File: config.mk
export PLATFORM = ihp-sg13g2
export DESIGN_NAME = bram_arbiter
export DESIGN_NICKNAME = d
export VERILOG_FILES = /design/src/rtl/leg_bus_pkg.sv /design/src/rtl/arb_starve_cnt.sv /design/src/rtl/bram_arbiter.sv
export SDC_FILE = /design/constraint.sdc
export NUM_CORES = 1
export LEC_CHECK = 0
export ABC_AREA = 1
export BUFFER_PORTS_ARGS = -buffer_cell sg13g2_buf_2
export CAP_MARGIN = 20
export CORE_MARGIN = 25
export CORE_UTILIZATION = 30
export CTS_CLUSTER_SIZE = 5
export DETAILED_ROUTE_END_ITERATION = 12
export PLACE_DENSITY = 0.75
export SLEW_MARGIN = 30
export SYNTH_ARGS = -nofsm -noshare
export SYNTH_HDL_FRONTEND = slang
export SYNTH_SLANG_ARGS = --single-unit
File: constraint.sdc
create_clock -name clk -period 1.2 [get_ports clk]
set_input_delay 0.18 -clock clk [delete_from_list [all_inputs] [get_ports clk]]
set_output_delay 0.18 -clock clk [all_outputs]
set_load 0.01 [all_outputs]
File: src/rtl/leg_bus_pkg.sv
// -----------------------------------------------------------------------------
// leg_bus_pkg
//
// Purpose : Shared types for the memory bus between memmap, the BRAM arbiter
//           and secondary masters (boot loader, UART DMA).
//
// Contents:
//   BUS_ADDR_W / BUS_DATA_W : widest address/data carried in the structs below
//   DEFAULT_MAX_WAIT        : default starvation limit for arbiters
//   mem_req_t               : one requester's access (req, addr, write, wdata)
//   mem_rsp_t               : one requester's read return (rvalid, rdata)
// -----------------------------------------------------------------------------
package leg_bus_pkg;

    localparam int unsigned BUS_ADDR_W       = 32;
    localparam int unsigned BUS_DATA_W       = 32;
    localparam int unsigned DEFAULT_MAX_WAIT = 4;

    typedef struct packed {
        logic                  req;
        logic [BUS_ADDR_W-1:0] addr;
        logic                  write;
        logic [BUS_DATA_W-1:0] wdata;
    } mem_req_t;

    typedef struct packed {
        logic                  rvalid;
        logic [BUS_DATA_W-1:0] rdata;
    } mem_rsp_t;

endpackage

File: src/rtl/arb_starve_cnt.sv
// -----------------------------------------------------------------------------
// arb_starve_cnt
//
// Purpose : 8-bit saturating "cycles denied" counter used by arbiters to force
//           a grant to a low-priority requester after MAX_COUNT lost cycles.
//           Clear has priority over increment.
//
// Ports:
//   clk    in   system clock
//   rst    in   synchronous, active-high reset (count -> 0)
//   i_inc  in   requester was denied this cycle
//   i_clr  in   requester was granted or is idle this cycle
//   o_sat  out  count has reached MAX_COUNT
//
// Parameters:
//   MAX_COUNT : saturation value, legal range 1..255
// -----------------------------------------------------------------------------
module arb_starve_cnt
    import leg_bus_pkg::*;
#(
    parameter int unsigned MAX_COUNT = DEFAULT_MAX_WAIT
) (
    input  logic clk,
    input  logic rst,
    input  logic i_inc,
    input  logic i_clr,
    output logic o_sat
);

    localparam logic [7:0] MaxCnt = 8'(MAX_COUNT);

    if (MAX_COUNT < 1 || MAX_COUNT > 255) begin : g_bad_max
        $error("arb_starve_cnt: MAX_COUNT must be in 1..255");
    end

    logic [7:0] r_cnt;
    logic [7:0] w_cnt_next;

    always_comb begin
        w_cnt_next = r_cnt;
        if (i_clr) begin
            w_cnt_next = 8'd0;
        end else if (i_inc && (r_cnt < MaxCnt)) begin
            w_cnt_next = r_cnt + 8'd1;
        end
    end

    always_ff @(posedge clk) begin
        if (rst) begin
            r_cnt <= 8'd0;
        end else begin
            r_cnt <= w_cnt_next;
        end
    end

    assign o_sat = (r_cnt >= MaxCnt);

endmodule

File: src/rtl/bram_arbiter.sv
// -----------------------------------------------------------------------------
// bram_arbiter
//
// Purpose : Shares one single-port BRAM between port 0 (CPU path from memmap)
//           and port 1 (boot loader / UART DMA). Port 0 has fixed priority;
//           after MAX_WAIT consecutive denied cycles port 1 is force-granted.
//           The granted access goes to the BRAM in the same cycle and read
//           data comes back one cycle later with a per-port valid strobe.
//
// Parameters:
//   DATA_WIDTH : data word width (<= leg_bus_pkg::BUS_DATA_W)
//   ADDR_WIDTH : address width   (<= leg_bus_pkg::BUS_ADDR_W)
//   MAX_WAIT   : denied cycles before port 1 is forced, 1..255
//
// Ports:
//   clk, rst                     clock, synchronous active-high reset
//   mX_req/addr/write/wdata      requester X access (X = 0, 1)
//   mX_gnt                       access taken this cycle (combinational)
//   mX_rvalid/rdata              read return, one cycle after a granted read
//   m1_lock                      (BRAM_ARBITER_LOCK_EN only) keep port 1 owning
//                                the BRAM across consecutive beats
//   bram_addr/write/data_in      to the BRAM; all zero when nothing is granted
//   bram_data_out                from the BRAM, 1-cycle read latency
//
// Build option:
//   BRAM_ARBITER_LOCK_EN : adds m1_lock and the lock state bit.
// -----------------------------------------------------------------------------
module bram_arbiter
    import leg_bus_pkg::*;
#(
    parameter int unsigned DATA_WIDTH = 32,
    parameter int unsigned ADDR_WIDTH = 32,
    parameter int unsigned MAX_WAIT   = DEFAULT_MAX_WAIT
) (
    input  logic                  clk,
    input  logic                  rst,

    input  logic                  m0_req,
    input  logic [ADDR_WIDTH-1:0] m0_addr,
    input  logic                  m0_write,
    input  logic [DATA_WIDTH-1:0] m0_wdata,
    output logic                  m0_gnt,
    output logic                  m0_rvalid,
    output logic [DATA_WIDTH-1:0] m0_rdata,

    input  logic                  m1_req,
    input  logic [ADDR_WIDTH-1:0] m1_addr,
    input  logic                  m1_write,
    input  logic [DATA_WIDTH-1:0] m1_wdata,
`ifdef BRAM_ARBITER_LOCK_EN
    input  logic                  m1_lock,
`endif
    output logic                  m1_gnt,
    output logic                  m1_rvalid,
    output logic [DATA_WIDTH-1:0] m1_rdata,

    output logic [ADDR_WIDTH-1:0] bram_addr,
    output logic                  bram_write,
    output logic [DATA_WIDTH-1:0] bram_data_in,
    input  logic [DATA_WIDTH-1:0] bram_data_out
);

    if (ADDR_WIDTH > BUS_ADDR_W || DATA_WIDTH > BUS_DATA_W) begin : g_bad_width
        $error("bram_arbiter: ADDR_WIDTH/DATA_WIDTH exceed leg_bus_pkg bus widths");
    end

    mem_req_t w_m0;
    mem_req_t w_m1;
    mem_req_t w_sel;
    mem_rsp_t w_rsp0;
    mem_rsp_t w_rsp1;

    logic w_gnt0;
    logic w_gnt1;
    logic w_sat;
    logic w_locked;
    logic w_cnt_inc;
    logic w_cnt_clr;

    logic rpend_q;
    logic rsel_q;

    // -------------------------------------------------------------------------
    // Requests into bus structs
    // -------------------------------------------------------------------------
    always_comb begin
        w_m0       = '0;
        w_m0.req   = m0_req;
        w_m0.addr  = BUS_ADDR_W'(m0_addr);
        w_m0.write = m0_write;
        w_m0.wdata = BUS_DATA_W'(m0_wdata);

        w_m1       = '0;
        w_m1.req   = m1_req;
        w_m1.addr  = BUS_ADDR_W'(m1_addr);
        w_m1.write = m1_write;
        w_m1.wdata = BUS_DATA_W'(m1_wdata);
    end

    // -------------------------------------------------------------------------
    // Optional port 1 lock
    // -------------------------------------------------------------------------
`ifdef BRAM_ARBITER_LOCK_EN
    logic lock_q;
    logic w_lock_next;

    always_comb begin
        w_lock_next = lock_q;
        if (!m1_req) begin
            w_lock_next = 1'b0;
        end else if (w_gnt1) begin
            w_lock_next = m1_lock;
        end
    end

    always_ff @(posedge clk) begin
        if (rst) begin
            lock_q <= 1'b0;
        end else begin
            lock_q <= w_lock_next;
        end
    end

    assign w_locked = lock_q;
`else
    assign w_locked = 1'b0;
`endif

    // -------------------------------------------------------------------------
    // Grant: port 0 priority, starvation override, lock override.
    // Not gated by rst on purpose: grants track req even during reset.
    // -------------------------------------------------------------------------
    always_comb begin
        w_gnt0 = 1'b0;
        w_gnt1 = 1'b0;
        if (w_locked) begin
            w_gnt1 = m1_req;
        end else if (m1_req && (w_sat || !m0_req)) begin
            w_gnt1 = 1'b1;
        end else begin
            w_gnt0 = m0_req;
        end
    end

    assign m0_gnt = w_gnt0;
    assign m1_gnt = w_gnt1;

    // Counter is parked at zero while port 1 holds the lock.
    assign w_cnt_inc = m1_req && !w_gnt1 && !w_locked;
    assign w_cnt_clr = w_gnt1 || !m1_req || w_locked;

    arb_starve_cnt #(
        .MAX_COUNT (MAX_WAIT)
    ) u_starve_cnt (
        .clk   (clk),
        .rst   (rst),
        .i_inc (w_cnt_inc),
        .i_clr (w_cnt_clr),
        .o_sat (w_sat)
    );

    // -------------------------------------------------------------------------
    // BRAM mux; an all-zero struct when idle keeps the BRAM bus quiet.
    // -------------------------------------------------------------------------
    always_comb begin
        w_sel = '0;
        if (w_gnt0) begin
            w_sel = w_m0;
        end else if (w_gnt1) begin
            w_sel = w_m1;
        end
    end

    assign bram_addr    = ADDR_WIDTH'(w_sel.addr);
    assign bram_write   = w_sel.write;
    assign bram_data_in = DATA_WIDTH'(w_sel.wdata);

    // -------------------------------------------------------------------------
    // Read return tracking: one outstanding read per cycle, so a single
    // pending bit plus owner is enough to pipeline alternating reads.
    // -------------------------------------------------------------------------
    always_ff @(posedge clk) begin
        if (rst) begin
            rpend_q <= 1'b0;
            rsel_q  <= 1'b0;
        end else begin
            rpend_q <= w_sel.req && !w_sel.write;
            rsel_q  <= w_gnt1;
        end
    end

    always_comb begin
        w_rsp0        = '0;
        w_rsp1        = '0;
        w_rsp0.rvalid = rpend_q && !rsel_q;
        w_rsp1.rvalid = rpend_q && rsel_q;
        if (w_rsp0.rvalid) begin
            w_rsp0.rdata = BUS_DATA_W'(bram_data_out);
        end
        if (w_rsp1.rvalid) begin
            w_rsp1.rdata = BUS_DATA_W'(bram_data_out);
        end
    end

    assign m0_rvalid = w_rsp0.rvalid;
    assign m0_rdata  = DATA_WIDTH'(w_rsp0.rdata);
    assign m1_rvalid = w_rsp1.rvalid;
    assign m1_rdata  = DATA_WIDTH'(w_rsp1.rdata);

endmodule

Yosys cells after proc, flatten, opt, wreduce, memory -nomap -nowiden
Cells that the tools add are included.
{"block": "word_totals", "in_bits": 166, "wordCells": 26, "out_inout_bits": 133, "regBits": 10}
{"block": "op_classes", "add_sub_neg": 1, "muxes": 6, "reduce_logical": 14, "order_cmp": 2}
{"op": "$mux 66", "count": 2}
{"op": "$mux 32", "count": 2}
{"op": "$add 8x1->8 const B", "count": 1}
{"op": "$ge 8x3->1 const B", "count": 1}
{"op": "$lt 8x3->1 const B", "count": 1}
{"op": "$logic_and 1x1->1", "count": 6}
{"op": "$logic_not 1->1", "count": 5}
{"op": "$logic_or 1x1->1", "count": 2}
{"op": "$mux 1", "count": 2}
{"op": "$reduce_or 2->1", "count": 1}

Depth between registers and ports, before layout
Gate-level depths: netlist of the first run.
{"block": "logic_depth", "word_depth": 8, "mapped_depth": 9, "ltp_nobuf": 7}

Hierarchy
A second synthesis of the first run with hierarchy kept.
{"block": "unflattened", "hier_cells": 367, "hier_area_um2": 3246.0}
{"module": "bram_arbiter", "area_per_inst_um2": 2605.5, "seq_area_each_um2": 98.0, "n_inst": 1, "cells_each": 330}
{"module": "arb_starve_cnt", "area_per_inst_um2": 640.5, "seq_area_each_um2": 391.9, "n_inst": 1, "cells_each": 37}

Worst setup path before layout of the first run
OpenSTA, ideal clock, no wires.
{"block": "synth_timing", "kind": "register to output", "startpoint": "register u_starve_cnt.r_cnt[5]", "endpoint": "output port bram_addr[10]", "arrival_ns": 0.768, "setup_slack_ns": 0.252, "path_stages_with_launch": 10, "n_path_buf": 2, "path_cell_list": "dfrbpq_1 > nor2_1 > nand2_1 > nor2_2 > nor2b_2 > nor2_2 > buf_8 > buf_8 > nand2_2 > o21ai_1"}
{"block": "synth_between", "elab_chain_cells": 6, "elab_cells_between_ends": 7}
{"element": "start: declaration", "line_no": "arb_starve_cnt.sv:36", "rtl": "logic [7:0] r_cnt;"}
{"element": "start signal: assignment", "line_no": "arb_starve_cnt.sv:52", "rtl": "r_cnt <= w_cnt_next;"}
{"element": "$ge 8x3->1", "line_no": "arb_starve_cnt.sv:56", "rtl": "assign o_sat = (r_cnt >= MaxCnt);"}
{"element": "$logic_or 1x1->1", "line_no": "bram_arbiter.sv:138", "rtl": "end else if (m1_req && (w_sat || !m0_req)) begin"}
{"element": "$logic_and 1x1->1", "line_no": "bram_arbiter.sv:138"}
{"element": "$mux 1", "line_no": "bram_arbiter.sv:138"}
{"element": "via m1_gnt", "line_no": "bram_arbiter.sv:53", "rtl": "output logic m1_gnt,"}
{"element": "$mux 66", "line_no": "bram_arbiter.sv:169", "rtl": "end else if (w_gnt1) begin"}
{"element": "$mux 66", "line_no": "bram_arbiter.sv:167", "rtl": "if (w_gnt0) begin"}
{"element": "end: declaration", "line_no": "bram_arbiter.sv:57", "rtl": "output logic [ADDR_WIDTH-1:0] bram_addr,"}
The timed path passes the listed nets, and every way through them passes these cells.

Worst setup path after layout of the first run
{"block": "layout_timing", "startpoint": "register u_starve_cnt.r_cnt[5]", "endpoint": "output port bram_addr[30]"}
{"block": "layout_between", "elab_chain_cells": 6, "elab_cells_between_ends": 7}
{"element": "$ge 8x3->1 (*)", "line_no": "arb_starve_cnt.sv:56"}
{"element": "$logic_or 1x1->1 (*)", "line_no": "bram_arbiter.sv:138"}
{"element": "$logic_and 1x1->1 (*)", "line_no": "bram_arbiter.sv:138"}
{"element": "$mux 1", "line_no": "bram_arbiter.sv:138"}
{"element": "$mux 66", "line_no": "bram_arbiter.sv:169"}
{"element": "$mux 66 (*)", "line_no": "bram_arbiter.sv:167"}
Every way passes the cells marked *; elsewhere a longest branch is shown, timed or not.

==> run summary, run 1 <==
First-pass GRT wire length -> 24280 microns
Leakage dissipation -> 268.4 nW
H-tree depth -> 1
Number of global-route vias before repair -> 3174
Core area -> 0.009859 sq mm
Worst setup startpoint -> u_starve_cnt.r_cnt[5]
Mapped Area -> 0.003066 sq mm
Layout Area Growth over Synthesis -> 108.4%
CP Capture Type -> output port
Tapcell count -> 0
VDD IR-drop max -> 0.003854 V
Most common cell on crit path -> nor2_2
Row cnt -> 26
Min-Delay Path Class -> in -> reg
Req. time, crit path -> 1.02 ns
Sequential area share after synthesis -> 15.98%
Final wirelength -> 18050 microns
DR iter-0 viols -> 169
Final hold viol count -> 0
Drt drc -> 0
Pins over their slew limit -> 0
Pins over their fanout limit -> 0
Pwr Total -> 1.357 mW
Clk Latency, worst-skew pair -> 0.16 ns
Setup violators final -> 66
Die area -> 0.02283 sq mm
R2R cell count -> 10
Most common cell after layout, fill and taps aside -> buf_2
Slew headroom -> 94.12%
PD cells -> 212.4 mW/mm^2
Maximum root-to-sink buffer count -> 2
GRT Overall Usage -> 9.943%
Fillers -> 565
Crit path arrival time -> 1.14 ns
RePlAce Congestion -> 0.6322
HP Start -> rst
Final setup margin -> -0.1246 ns
Crit-path leading delay family -> buffers and inverters
Hold EP -> rsel_q
Routed length per placed instance -> 26.24 microns
CP Launch Type -> flip-flop
Synthesized instance count -> 348
Reg2reg start -> u_starve_cnt.r_cnt[5]
Slowest stage delay, CP -> 0.18 ns
Max Freq -> 0.7549 GHz
Netlist cell types -> 21
Critical path, cell by cell -> nor2_2 -> nand2_2 -> nor2_2 -> nor2b_2 -> nor2_2 -> buf_2 -> buf_8 -> buf_16 -> nand2_2 -> o21ai_1 -> buf_2
Buf+Inv Stages, Crit Path -> 4
Drt pass-1 iters -> 4
Vias -> 3104
Clock Tree Root -> buf_4
IO buf count -> 298
Pre-CTS WS -> -0.1494 ns
Fraction of layout cells with a size suffix above 1 -> 53.49%
Setup slack, reg-to-reg -> 0.21 ns
CP Class -> reg -> out
Antenna-violating nets left -> 0
HPWL after DPL -> 16530 microns
Max Cap Viol -> 0
N_diodes -> 0
Crit-path slowest cell -> dfrbpq_1
Syn avg cell area -> 8.811 sq um
Max FO, Critical Path -> 8
Seq cells post-synth -> 10
CTS Buf Count -> 3
Reg-to-reg critical path endpoint -> u_starve_cnt.r_cnt[0]
Failing checks -> negative setup slack
CTS tree -> built
GR Overflow Total -> 0
Final hold slack -> 0.1294 ns
WP depth -> 11
Largest cells by area after synthesis -> o21ai_1 19%, inv_1 18%, nor2_1 17%
Outcome -> finished, violations left
Post-synth top area share -> 19.23%
Largest net degree at the start of global routing -> 9
Most frequent cells in the layout -> 308 x buf_2, 100 x inv_1, 68 x nor2_1
YS warnings -> 1
Final period util -> 110.4%
Nets -> 856
Clock net sink count -> 10
Chip Width -> 151.1 microns
Clock slew seen by the registers of the worst setup and hold paths -> 0.04 ns
Multi-input gate area -> 0.001823 sq mm
Hold path cells -> 2
Final Skew -> 0.001769 ns
Vias/cell -> 4.512
Initial antenna violation count -> 0
RSZ-0062 raised after global routing -> yes
Tightest Pin Transition -> 0.1474 ns
Register Area -> 491.7 sq um
Post-CTS Hold Buffers -> 0
Die H -> 151.1 microns
Initial Utilization -> 31.10%
Tmin final -> 1.325 ns
Top Ports -> 299
Largest area contributor in the netlist -> o21ai_1
## worst max-delay path by stage
stage	end	slack, ns
after CTS	bram_data_in[9]	-0.13
after floorplan	bram_addr[10]	0.25
final	bram_addr[30]	-0.12
after global placement	bram_data_in[7]	0.03
after detailed placement	bram_addr[30]	-0.15
after global routing	bram_data_in[4]	-0.22
## final cells by class
cell class	instances	area share (%)
Tie cell	15	1.704
Multi-Input combinational cell	214	28.53
Clock buffer	3	0.6814
Sequential cell	10	7.694
Inverter	102	8.802
Timing Repair Buffer	344	52.58
## cells in the mapped netlist
cell      number
tielo          1
buf_8          6
nor3_1         2
nor2_2         2
buf_4          2
xnor2_1        1
nand3_1        1
buf_1          8
a21oi_1        1
or2_1          1
nor2b_2        1
tiehi          1
o21ai_1       65
nor2b_1        2
inv_2          1
buf_2          4
nand2_2       10
inv_1        101
nor2_1        71
nand2_1       57
dfrbpq_1      10
## per-layer routing
layer | vias to the layer above | track usage (%) | wire length [microns]
Metal5 | - | 0 | 12
Metal3 | 77 | 16.26 | 8255
Metal1 | 1667 | - | -
Metal2 | 1358 | 24.43 | 9311
Metal4 | 2 | 0 | 472
## logic make-up (layout without fill, tap and decap cells)
family	count (synthesis)	after routing	share of synthesized area (%)
xor gates and xnor gates	1	1	0.4734
buffers and inverters	122	449	26.80
other	2	15	0.4734
and+or+nand+nor	147	147	36.75
DFF	10	10	15.98
AOI/OAI and AO/OA	66	66	19.53
## per-stage QoR
step	instances	TNS (ns)	instance area, sq um	util [%]
floorplan	361	0	3161	-
global placement	672	0	5920	60.05
detailed placement	675	-1.887	5942	60.27
CTS	694	-7.189	6369	64.59
global route	688	-12.20	6390	64.81
finish	688	-5.631	6390	64.81
## flip-flops by register name (all words and copies together) (netlist names)
name and flops:
rpend_q 1, rsel_q 1, u_starve_cnt.r_cnt 8
## what timing repair did
action | CTS | global route
resized for setup | 46 | 15
setup endpoints to repair | 66 | 90
setup buffers | 17 | 1
endpoints found under the hold margin | 0 | 0
pin swaps | 5 | 6
## power by group
| part | switching, mW | total, mW | internal [mW] |
|---|---|---|---|
| clock | 0.0668 | 0.158 | 0.0915 |
| sequential | 0.00312 | 0.460 | 0.457 |
| combinational | 0.353 | 0.738 | 0.385 |
(Power assumes the default switching activity.)
==> run 2, diff against run 1 <==
Clock period 1.2 ns to 1.7 ns, I/O delays scaled along.
==> run 2 against run 1 <==
Against the previous run:
- the flow now finishes without violations
- worst setup slack gained 0.31 ns
- combinational power is 36% lower
- clock-buffer cell count unchanged
- non-clock buffer count down 13
- via count shrank 4.2%
- worst hold slack better by 0.083 ns
- cell count decreased by 1.9%
- total power fell by 34%
- critical endpoint is now bram_data_in[8]
- highest routed layer unchanged
==> run summary, run 2 (same netlist as run 1, synthesis figures left out) <==
Crit-path slowest cell -> dfrbpq_1 (unchanged)
Vias -> 2975 (was 3104)
Hold EP -> rsel_q (unchanged)
Chip Width -> 151.1 microns (unchanged)
Clock slew seen by the registers of the worst setup and hold paths -> 0.04 ns (about the same)
Tmin final -> 1.516 ns
Leakage dissipation -> 279.7 nW (was 268.4 nW)
Pre-CTS WS -> 0.2209 ns (was -0.1494 ns)
CP Class -> reg -> out (unchanged)
Crit-path leading delay family -> simple AND/OR/NAND/NOR gates (was buffers and inverters)
Critical path, cell by cell -> nor2_1 -> nand2_1 -> nor2_2 -> nor2b_2 -> nor2_2 -> buf_2 -> buf_2 -> nand2_1 -> o21ai_1 -> buf_2 (was nor2_2 -> nand2_2 -> nor2_2 -> nor2b_2 -> nor2_2 -> buf_2 -> buf_8 -> buf_16 -> nand2_2 -> o21ai_1 -> buf_2)
Slew headroom -> 92.15% (was 94.12%)
HPWL after DPL -> 16370 microns (was 16530 microns)
Max reg flops -> 8 (unchanged)
Largest registers -> u_starve_cnt.r_cnt: 8 flops, rpend_q: 1 flops, rsel_q: 1 flops (unchanged)
Sw Ratio -> 31.33% (was 31.19%)
Multi-input gate area -> 0.001740 sq mm (was 0.001823 sq mm)
Sequential power share -> 36.0% (was 33.9%)
CTS tree -> built (unchanged)
Outcome -> finished, final reports clean (was finished, violations left)
Req. time, crit path -> 1.44 ns (was 1.02 ns)
Final wirelength -> 17690 microns (was 18050 microns)
Row cnt -> 26 (unchanged)
DR iter-0 viols -> 174 (was 169)
Clock net sink count -> 10 (unchanged)
Most frequent cells in the layout -> 308 x buf_2, 101 x inv_1, 71 x nor2_1 (was 308 x buf_2, 100 x inv_1, 68 x nor2_1)
Largest net degree at the start of global routing -> 9 (unchanged)
Final std cells w/o fill -> 675 (was 688)
Final Skew -> 0.001016 ns (was 0.001769 ns)
Die area -> 0.02283 sq mm (unchanged)
HP Start -> rst (unchanged)
Max Freq -> 0.6596 GHz
N_diodes -> 0 (unchanged)
Inst Count DP -> 671 (was 675)
Clock Tree Root -> buf_4 (unchanged)
RePlAce Congestion -> 0.6212 (was 0.6322)
Final hold viol count -> 0 (unchanged)
GRT Overall Usage -> 9.504% (was 9.943%)
Register Area -> 489.9 sq um (was 491.7 sq um)
CP Launch Type -> flip-flop (unchanged)
Pins over their slew limit -> 0 (unchanged)
Slowest stage delay, CP -> 0.17 ns (was 0.18 ns)
Setup violators final -> 0 (was 66)
Maximum root-to-sink buffer count -> 2 (unchanged)
H-tree depth -> 1 (unchanged)
Sw Pwr -> 0.2827 mW (was 0.4234 mW)
Reg2reg start -> u_starve_cnt.r_cnt[5] (unchanged)
Fraction of layout cells with a size suffix above 1 -> 48.30% (was 53.49%)
Max FO, Critical Path -> 8 (unchanged)
Nets -> 843 (was 856)
Fillers -> 631 (was 565)
Logic pwr share -> 52.0% (was 54.4%)
Antenna-violating nets left -> 0 (unchanged)
Clk pwr share -> 12.0% (was 11.7%)
RSZ-0062 raised after global routing -> no (was yes)
Hold path cells -> 2 (unchanged)
Pint -> 0.6192 mW (was 0.9337 mW)
Setup slack, reg-to-reg -> 0.84 ns (was 0.21 ns)
Core area -> 0.009859 sq mm (unchanged)
Max Cap Viol -> 0 (unchanged)
GR Overflow Total -> 0 (unchanged)
Pins over their fanout limit -> 0 (unchanged)
Most flop-heavy register -> u_starve_cnt.r_cnt (unchanged)
R2R cell count -> 7 (was 10)
Initial Utilization -> 31.10% (unchanged)
Final setup margin -> 0.1839 ns (was -0.1246 ns)
Most common cell on crit path -> buf_2 (was nor2_2)
IO buf count -> 298 (unchanged)
Top Ports -> 299 (unchanged)
Number of global-route vias before repair -> 3000 (was 3174)
Min-Delay Path Class -> in -> reg (unchanged)
Design area -> 0.005908 sq mm (was 0.006390 sq mm)
CTS Buf Count -> 3 (unchanged)
CP Capture Type -> output port (unchanged)
Final period util -> 89.18%
Most common cell after layout, fill and taps aside -> buf_2 (unchanged)
Buf+Inv Stages, Crit Path -> 3 (was 4)
Initial antenna violation count -> 0 (unchanged)
Die H -> 151.1 microns (unchanged)
PD cells -> 152.7 mW/mm^2 (was 212.4 mW/mm^2)
Tightest Pin Transition -> 0.1969 ns (was 0.1474 ns)
Final hold slack -> 0.2129 ns (was 0.1294 ns)
Reg-to-reg critical path endpoint -> rpend_q (was u_starve_cnt.r_cnt[0])
Routed length per placed instance -> 26.20 microns (was 26.24 microns)
Layout Area Growth over Synthesis -> 92.66% (was 108.4%)
Crit path arrival time -> 1.26 ns (was 1.14 ns)
VDD IR-drop max -> 0.002427 V (was 0.003854 V)
First-pass GRT wire length -> 23180 microns (was 24280 microns)
Area after DPL -> 0.005857 sq mm (was 0.005942 sq mm)
Tapcell count -> 0 (unchanged)
Drt pass-1 iters -> 4 (unchanged)
Drt drc -> 0 (unchanged)
Setup TNS -> 0 ns (was -5.631 ns)
Vias/cell -> 4.407 (was 4.512)
Clk Latency, worst-skew pair -> 0.16 ns (about the same)
-- run 2: power by group through the flow --
stage / registers [mW] / logic, mW / clock network (mW)
finish: 0.325 / 0.470 / 0.108
global route: 0.325 / 0.513 / 0.122
CTS: 0.325 / 0.469 / 0.111
detailed placement: 0.328 / 0.467 / 0
global placement: 0.327 / 0.458 / 0
floorplan: 0.327 / 0.187 / 0
-- run 2: timing repair --
| action | in CTS | in global routing |
|---|---|---|
| resized for setup | 0 | 0 |
| setup buffers | 0 | 1 |
| endpoints found under the setup margin | 0 | 20 |
| hold buffers | 0 | 0 |
-- run 2: layout make-up --
cell class	instances	area share (%)
clock buffers	3	0.7371
inverters	102	9.429
multi-input cells	214	29.45
flip-flops and latches	10	8.292
tie cells	15	1.843
repair buffers	331	50.25
-- run 2: worst max path at each step --
stage                                startpoint          endpoint  slack [ns]  cells past startpoint
after floorplan                          m0_req     bram_addr[10]        0.62                      7
after global placement                   m0_req  bram_data_in[12]        0.27                     10
after detailed placement                 m0_req   bram_data_in[5]        0.22                     10
after CTS                 u_starve_cnt.r_cnt[5]   bram_data_in[5]        0.11                     10
after global routing      u_starve_cnt.r_cnt[2]     bram_addr[22]        0.03                     10
final                     u_starve_cnt.r_cnt[5]   bram_data_in[8]        0.18                     10
-- run 2: metal layers --
| metal | wire (microns) | vias to the layer above | GRT usage [%] |
|---|---|---|---|
| Metal5 | 3 | - | 0 |
| Metal3 | 7950 | 48 | 15.16 |
| Metal4 | 248 | 2 | 0 |
| Metal1 | - | 1643 | - |
| Metal2 | 9486 | 1282 | 23.86 |
-- run 2: per-stage QoR --
step / total power [mW] / utilization [%]
6_report: 0.9022 / 59.92
5_1_grt: 0.9591 / 59.92
4_1_cts: 0.9041 / 59.85
3_5_place_dp: 0.7946 / 59.40
3_3_place_gp: 0.7854 / 59.40
2_1_floorplan: 0.5138 / -
==> run 3, diff against run 2 <==
--- a/config.mk
+++ b/config.mk
@@ -13,5 +13,5 @@
 export CTS_CLUSTER_SIZE = 5
 export DETAILED_ROUTE_END_ITERATION = 12
-export PLACE_DENSITY = 0.75
+export PLACE_DENSITY = 0.77
 export SLEW_MARGIN = 30
 export SYNTH_ARGS = -nofsm -noshare
==> constraint.sdc (replaced) <==
create_clock -name clk -period 1.7 [get_ports clk]
set_input_delay 0.255 -clock clk [delete_from_list [all_inputs] [get_ports clk]]
set_output_delay 0.255 -clock clk [all_outputs]
set_load 0.05 [all_outputs]
==> run 3 against run 2 <==
Against the previous run:
- clock-buffer cell count unchanged
- sequential share of layout area down 0.083 points
- clock skew up 0.00058 ns
- register-to-register slack about the same
- via count up 0.40%
- cell count down 0.15%
- largest power group unchanged
- total power up 28%
- die area unchanged
- critical path type unchanged
- largest cell class unchanged
- fmax down 4.4%
- final area up 1.0%
- clock power about the same
==> run summary, run 3 (same netlist as run 1, synthesis figures left out) <==
Most common cell after layout, fill and taps aside -> buf_2 (unchanged)
R2R cell count -> 7 (unchanged)
Number of global-route vias before repair -> 2924 (was 3000)
GRT Overall Usage -> 9.315% (was 9.504%)
Clock net sink count -> 10 (unchanged)
Max FO, Critical Path -> 8 (unchanged)
CTS Buf Count -> 3 (unchanged)
Final period util -> 93.29% (was 89.18%)
Reg-to-reg critical path endpoint -> rpend_q (unchanged)
Clk pwr share -> 9.6% (was 12.0%)
Pwr Total -> 1.154 mW (was 0.9022 mW)
Clock Tree Root -> buf_4 (unchanged)
Clock slew seen by the registers of the worst setup and hold paths -> 0.04 ns (about the same)
Sequential power share -> 28.1% (was 36.0%)
Fillers -> 605 (was 631)
Sw Pwr -> 0.5199 mW (was 0.2827 mW)
Tightest Pin Transition -> 0.1835 ns (was 0.1969 ns)
Outcome -> finished, final reports clean (unchanged)
DR iter-0 viols -> 178 (was 174)
Drt pass-1 iters -> 4 (unchanged)
Max reg flops -> 8 (unchanged)
Setup violators final -> 0 (unchanged)
Chip Width -> 151.1 microns (unchanged)
Max Freq -> 0.6305 GHz (was 0.6596 GHz)
Core area -> 0.009859 sq mm (unchanged)
GR Overflow Total -> 0 (unchanged)
Vias/cell -> 4.432 (was 4.407)
Crit path arrival time -> 1.33 ns (was 1.26 ns)
H-tree depth -> 1 (unchanged)
Register Area -> 489.9 sq um (unchanged)
Area after DPL -> 0.005853 sq mm (was 0.005857 sq mm)
Routed length per placed instance -> 26.06 microns (was 26.20 microns)
Pre-CTS WS -> 0.1681 ns (was 0.2209 ns)
HPWL after DPL -> 16100 microns (was 16370 microns)
Initial antenna violation count -> 0 (unchanged)
Final setup margin -> 0.1141 ns (was 0.1839 ns)
Sw Ratio -> 45.07% (was 31.33%)
CP Class -> reg -> out (unchanged)
Logic pwr share -> 62.3% (was 52.0%)
Setup slack, reg-to-reg -> 0.84 ns (about the same)
Final std cells w/o fill -> 674 (was 675)
PD cells -> 193.3 mW/mm^2 (was 152.7 mW/mm^2)
Reg2reg start -> u_starve_cnt.r_cnt[2] (was u_starve_cnt.r_cnt[5])
VDD IR-drop max -> 0.002994 V (was 0.002427 V)
Post-CTS Hold Buffers -> 0 (unchanged)
Hold path cells -> 2 (unchanged)
Layout Area Growth over Synthesis -> 94.62% (was 92.66%)
Final wirelength -> 17570 microns (was 17690 microns)
CP Launch Type -> flip-flop (unchanged)
Vias -> 2987 (was 2975)
Inst Count DP -> 671 (unchanged)
Largest registers -> u_starve_cnt.r_cnt: 8 flops, rpend_q: 1 flops, rsel_q: 1 flops (unchanged)
Final hold viol count -> 0 (unchanged)
Req. time, crit path -> 1.44 ns (about the same)
Antenna-violating nets left -> 0 (unchanged)
RePlAce Congestion -> 0.6275 (was 0.6212)
Tmin final -> 1.586 ns (was 1.516 ns)
Min-Delay Path Class -> in -> reg (unchanged)
Core Util, Final -> 60.53% (was 59.92%)
First-pass GRT wire length -> 22580 microns (was 23180 microns)
Setup TNS -> 0 ns (unchanged)
Final Skew -> 0.001601 ns (was 0.001016 ns)
Row cnt -> 26 (unchanged)
N_diodes -> 0 (unchanged)
Most flop-heavy register -> u_starve_cnt.r_cnt (unchanged)
CTS tree -> built (unchanged)
Die H -> 151.1 microns (unchanged)
Drt drc -> 0 (unchanged)
Clk Latency, worst-skew pair -> 0.16 ns (about the same)
Setup crit end -> bram_data_in[21] (was bram_data_in[8])
Design area -> 0.005968 sq mm (was 0.005908 sq mm)
Nets -> 842 (was 843)
Tapcell count -> 0 (unchanged)
Leakage dissipation -> 279.4 nW (was 279.7 nW)
Maximum root-to-sink buffer count -> 2 (unchanged)
IO buf count -> 298 (unchanged)
Pins over their slew limit -> 0 (unchanged)
Initial Utilization -> 31.10% (unchanged)
Multi-input gate area -> 0.001740 sq mm (unchanged)
CP Capture Type -> output port (unchanged)
Die area -> 0.02283 sq mm (unchanged)
Top Ports -> 299 (unchanged)
Worst setup startpoint -> u_starve_cnt.r_cnt[2] (was u_starve_cnt.r_cnt[5])
Most frequent cells in the layout -> 300 x buf_2, 101 x inv_1, 71 x nor2_1 (was 308 x buf_2, 101 x inv_1, 71 x nor2_1)
Largest net degree at the start of global routing -> 9 (unchanged)
Fraction of layout cells with a size suffix above 1 -> 48.66% (was 48.30%)
Max Cap Viol -> 0 (unchanged)
Slew headroom -> 92.68% (was 92.15%)
Final hold slack -> 0.2147 ns (was 0.2129 ns)
Pint -> 0.6334 mW (was 0.6192 mW)
Pins over their fanout limit -> 0 (unchanged)
[run 3: power groups by stage]
| stage | Clock [mW] | Combinational, mW | Sequential, mW |
|---|---|---|---|
| 2_1_floorplan | 0 | 0.423 | 0.327 |
| 3_3_place_gp | 0 | 0.698 | 0.327 |
| 3_5_place_dp | 0 | 0.705 | 0.328 |
| 4_1_cts | 0.114 | 0.707 | 0.324 |
| 5_1_grt | 0.126 | 0.763 | 0.324 |
| 6_report | 0.110 | 0.719 | 0.324 |
[run 3: area by class of cell]
class / count / area share [%]
timing repair buffer: 330 / 50.74
multi-input combinational: 214 / 29.16
inverter: 102 / 9.334
sequential: 10 / 8.209
tie: 15 / 1.824
clock buffer: 3 / 0.7297
[run 3: metal layers]
layer   vias up  routed length [microns]  share of wire (%)  track usage, %
Metal3       57                     8366                 48           15.99
Metal2     1287                     8839                 50           21.90
Metal1     1641                        -                  -               -
Metal5        -                        7              0.040               0
Metal4        2                      353                2.0               0
[run 3: how the worst min path moves through the flow]
stage / slack [ns] / to / start
6_report: 0.21 / rsel_q / rst
5_1_grt: 0.21 / rsel_q / rst
4_1_cts: 0.21 / rsel_q / rst
3_5_place_dp: 0.27 / u_starve_cnt.r_cnt[0] / u_starve_cnt.r_cnt[0]
3_3_place_gp: 0.27 / u_starve_cnt.r_cnt[0] / u_starve_cnt.r_cnt[0]
2_1_floorplan: 0.26 / u_starve_cnt.r_cnt[0] / u_starve_cnt.r_cnt[0]
[run 3: what timing repair did]
item | CTS | global route
setup buffers | 0 | 0
endpoints found under the setup margin | 0 | 41
resized for setup | 0 | 19
endpoints found under the hold margin | 0 | 0
[run 3: worst max-delay path: stages, from the launching register on]
cell      delay [ns]
dfrbpq_1        0.18
nor2_1          0.06
nand2_1         0.08
nor2_2          0.08
nor2b_2         0.06
nor2_2          0.09
buf_2           0.14
buf_2           0.13
nand2_1         0.08
o21ai_1         0.07
buf_2           0.19
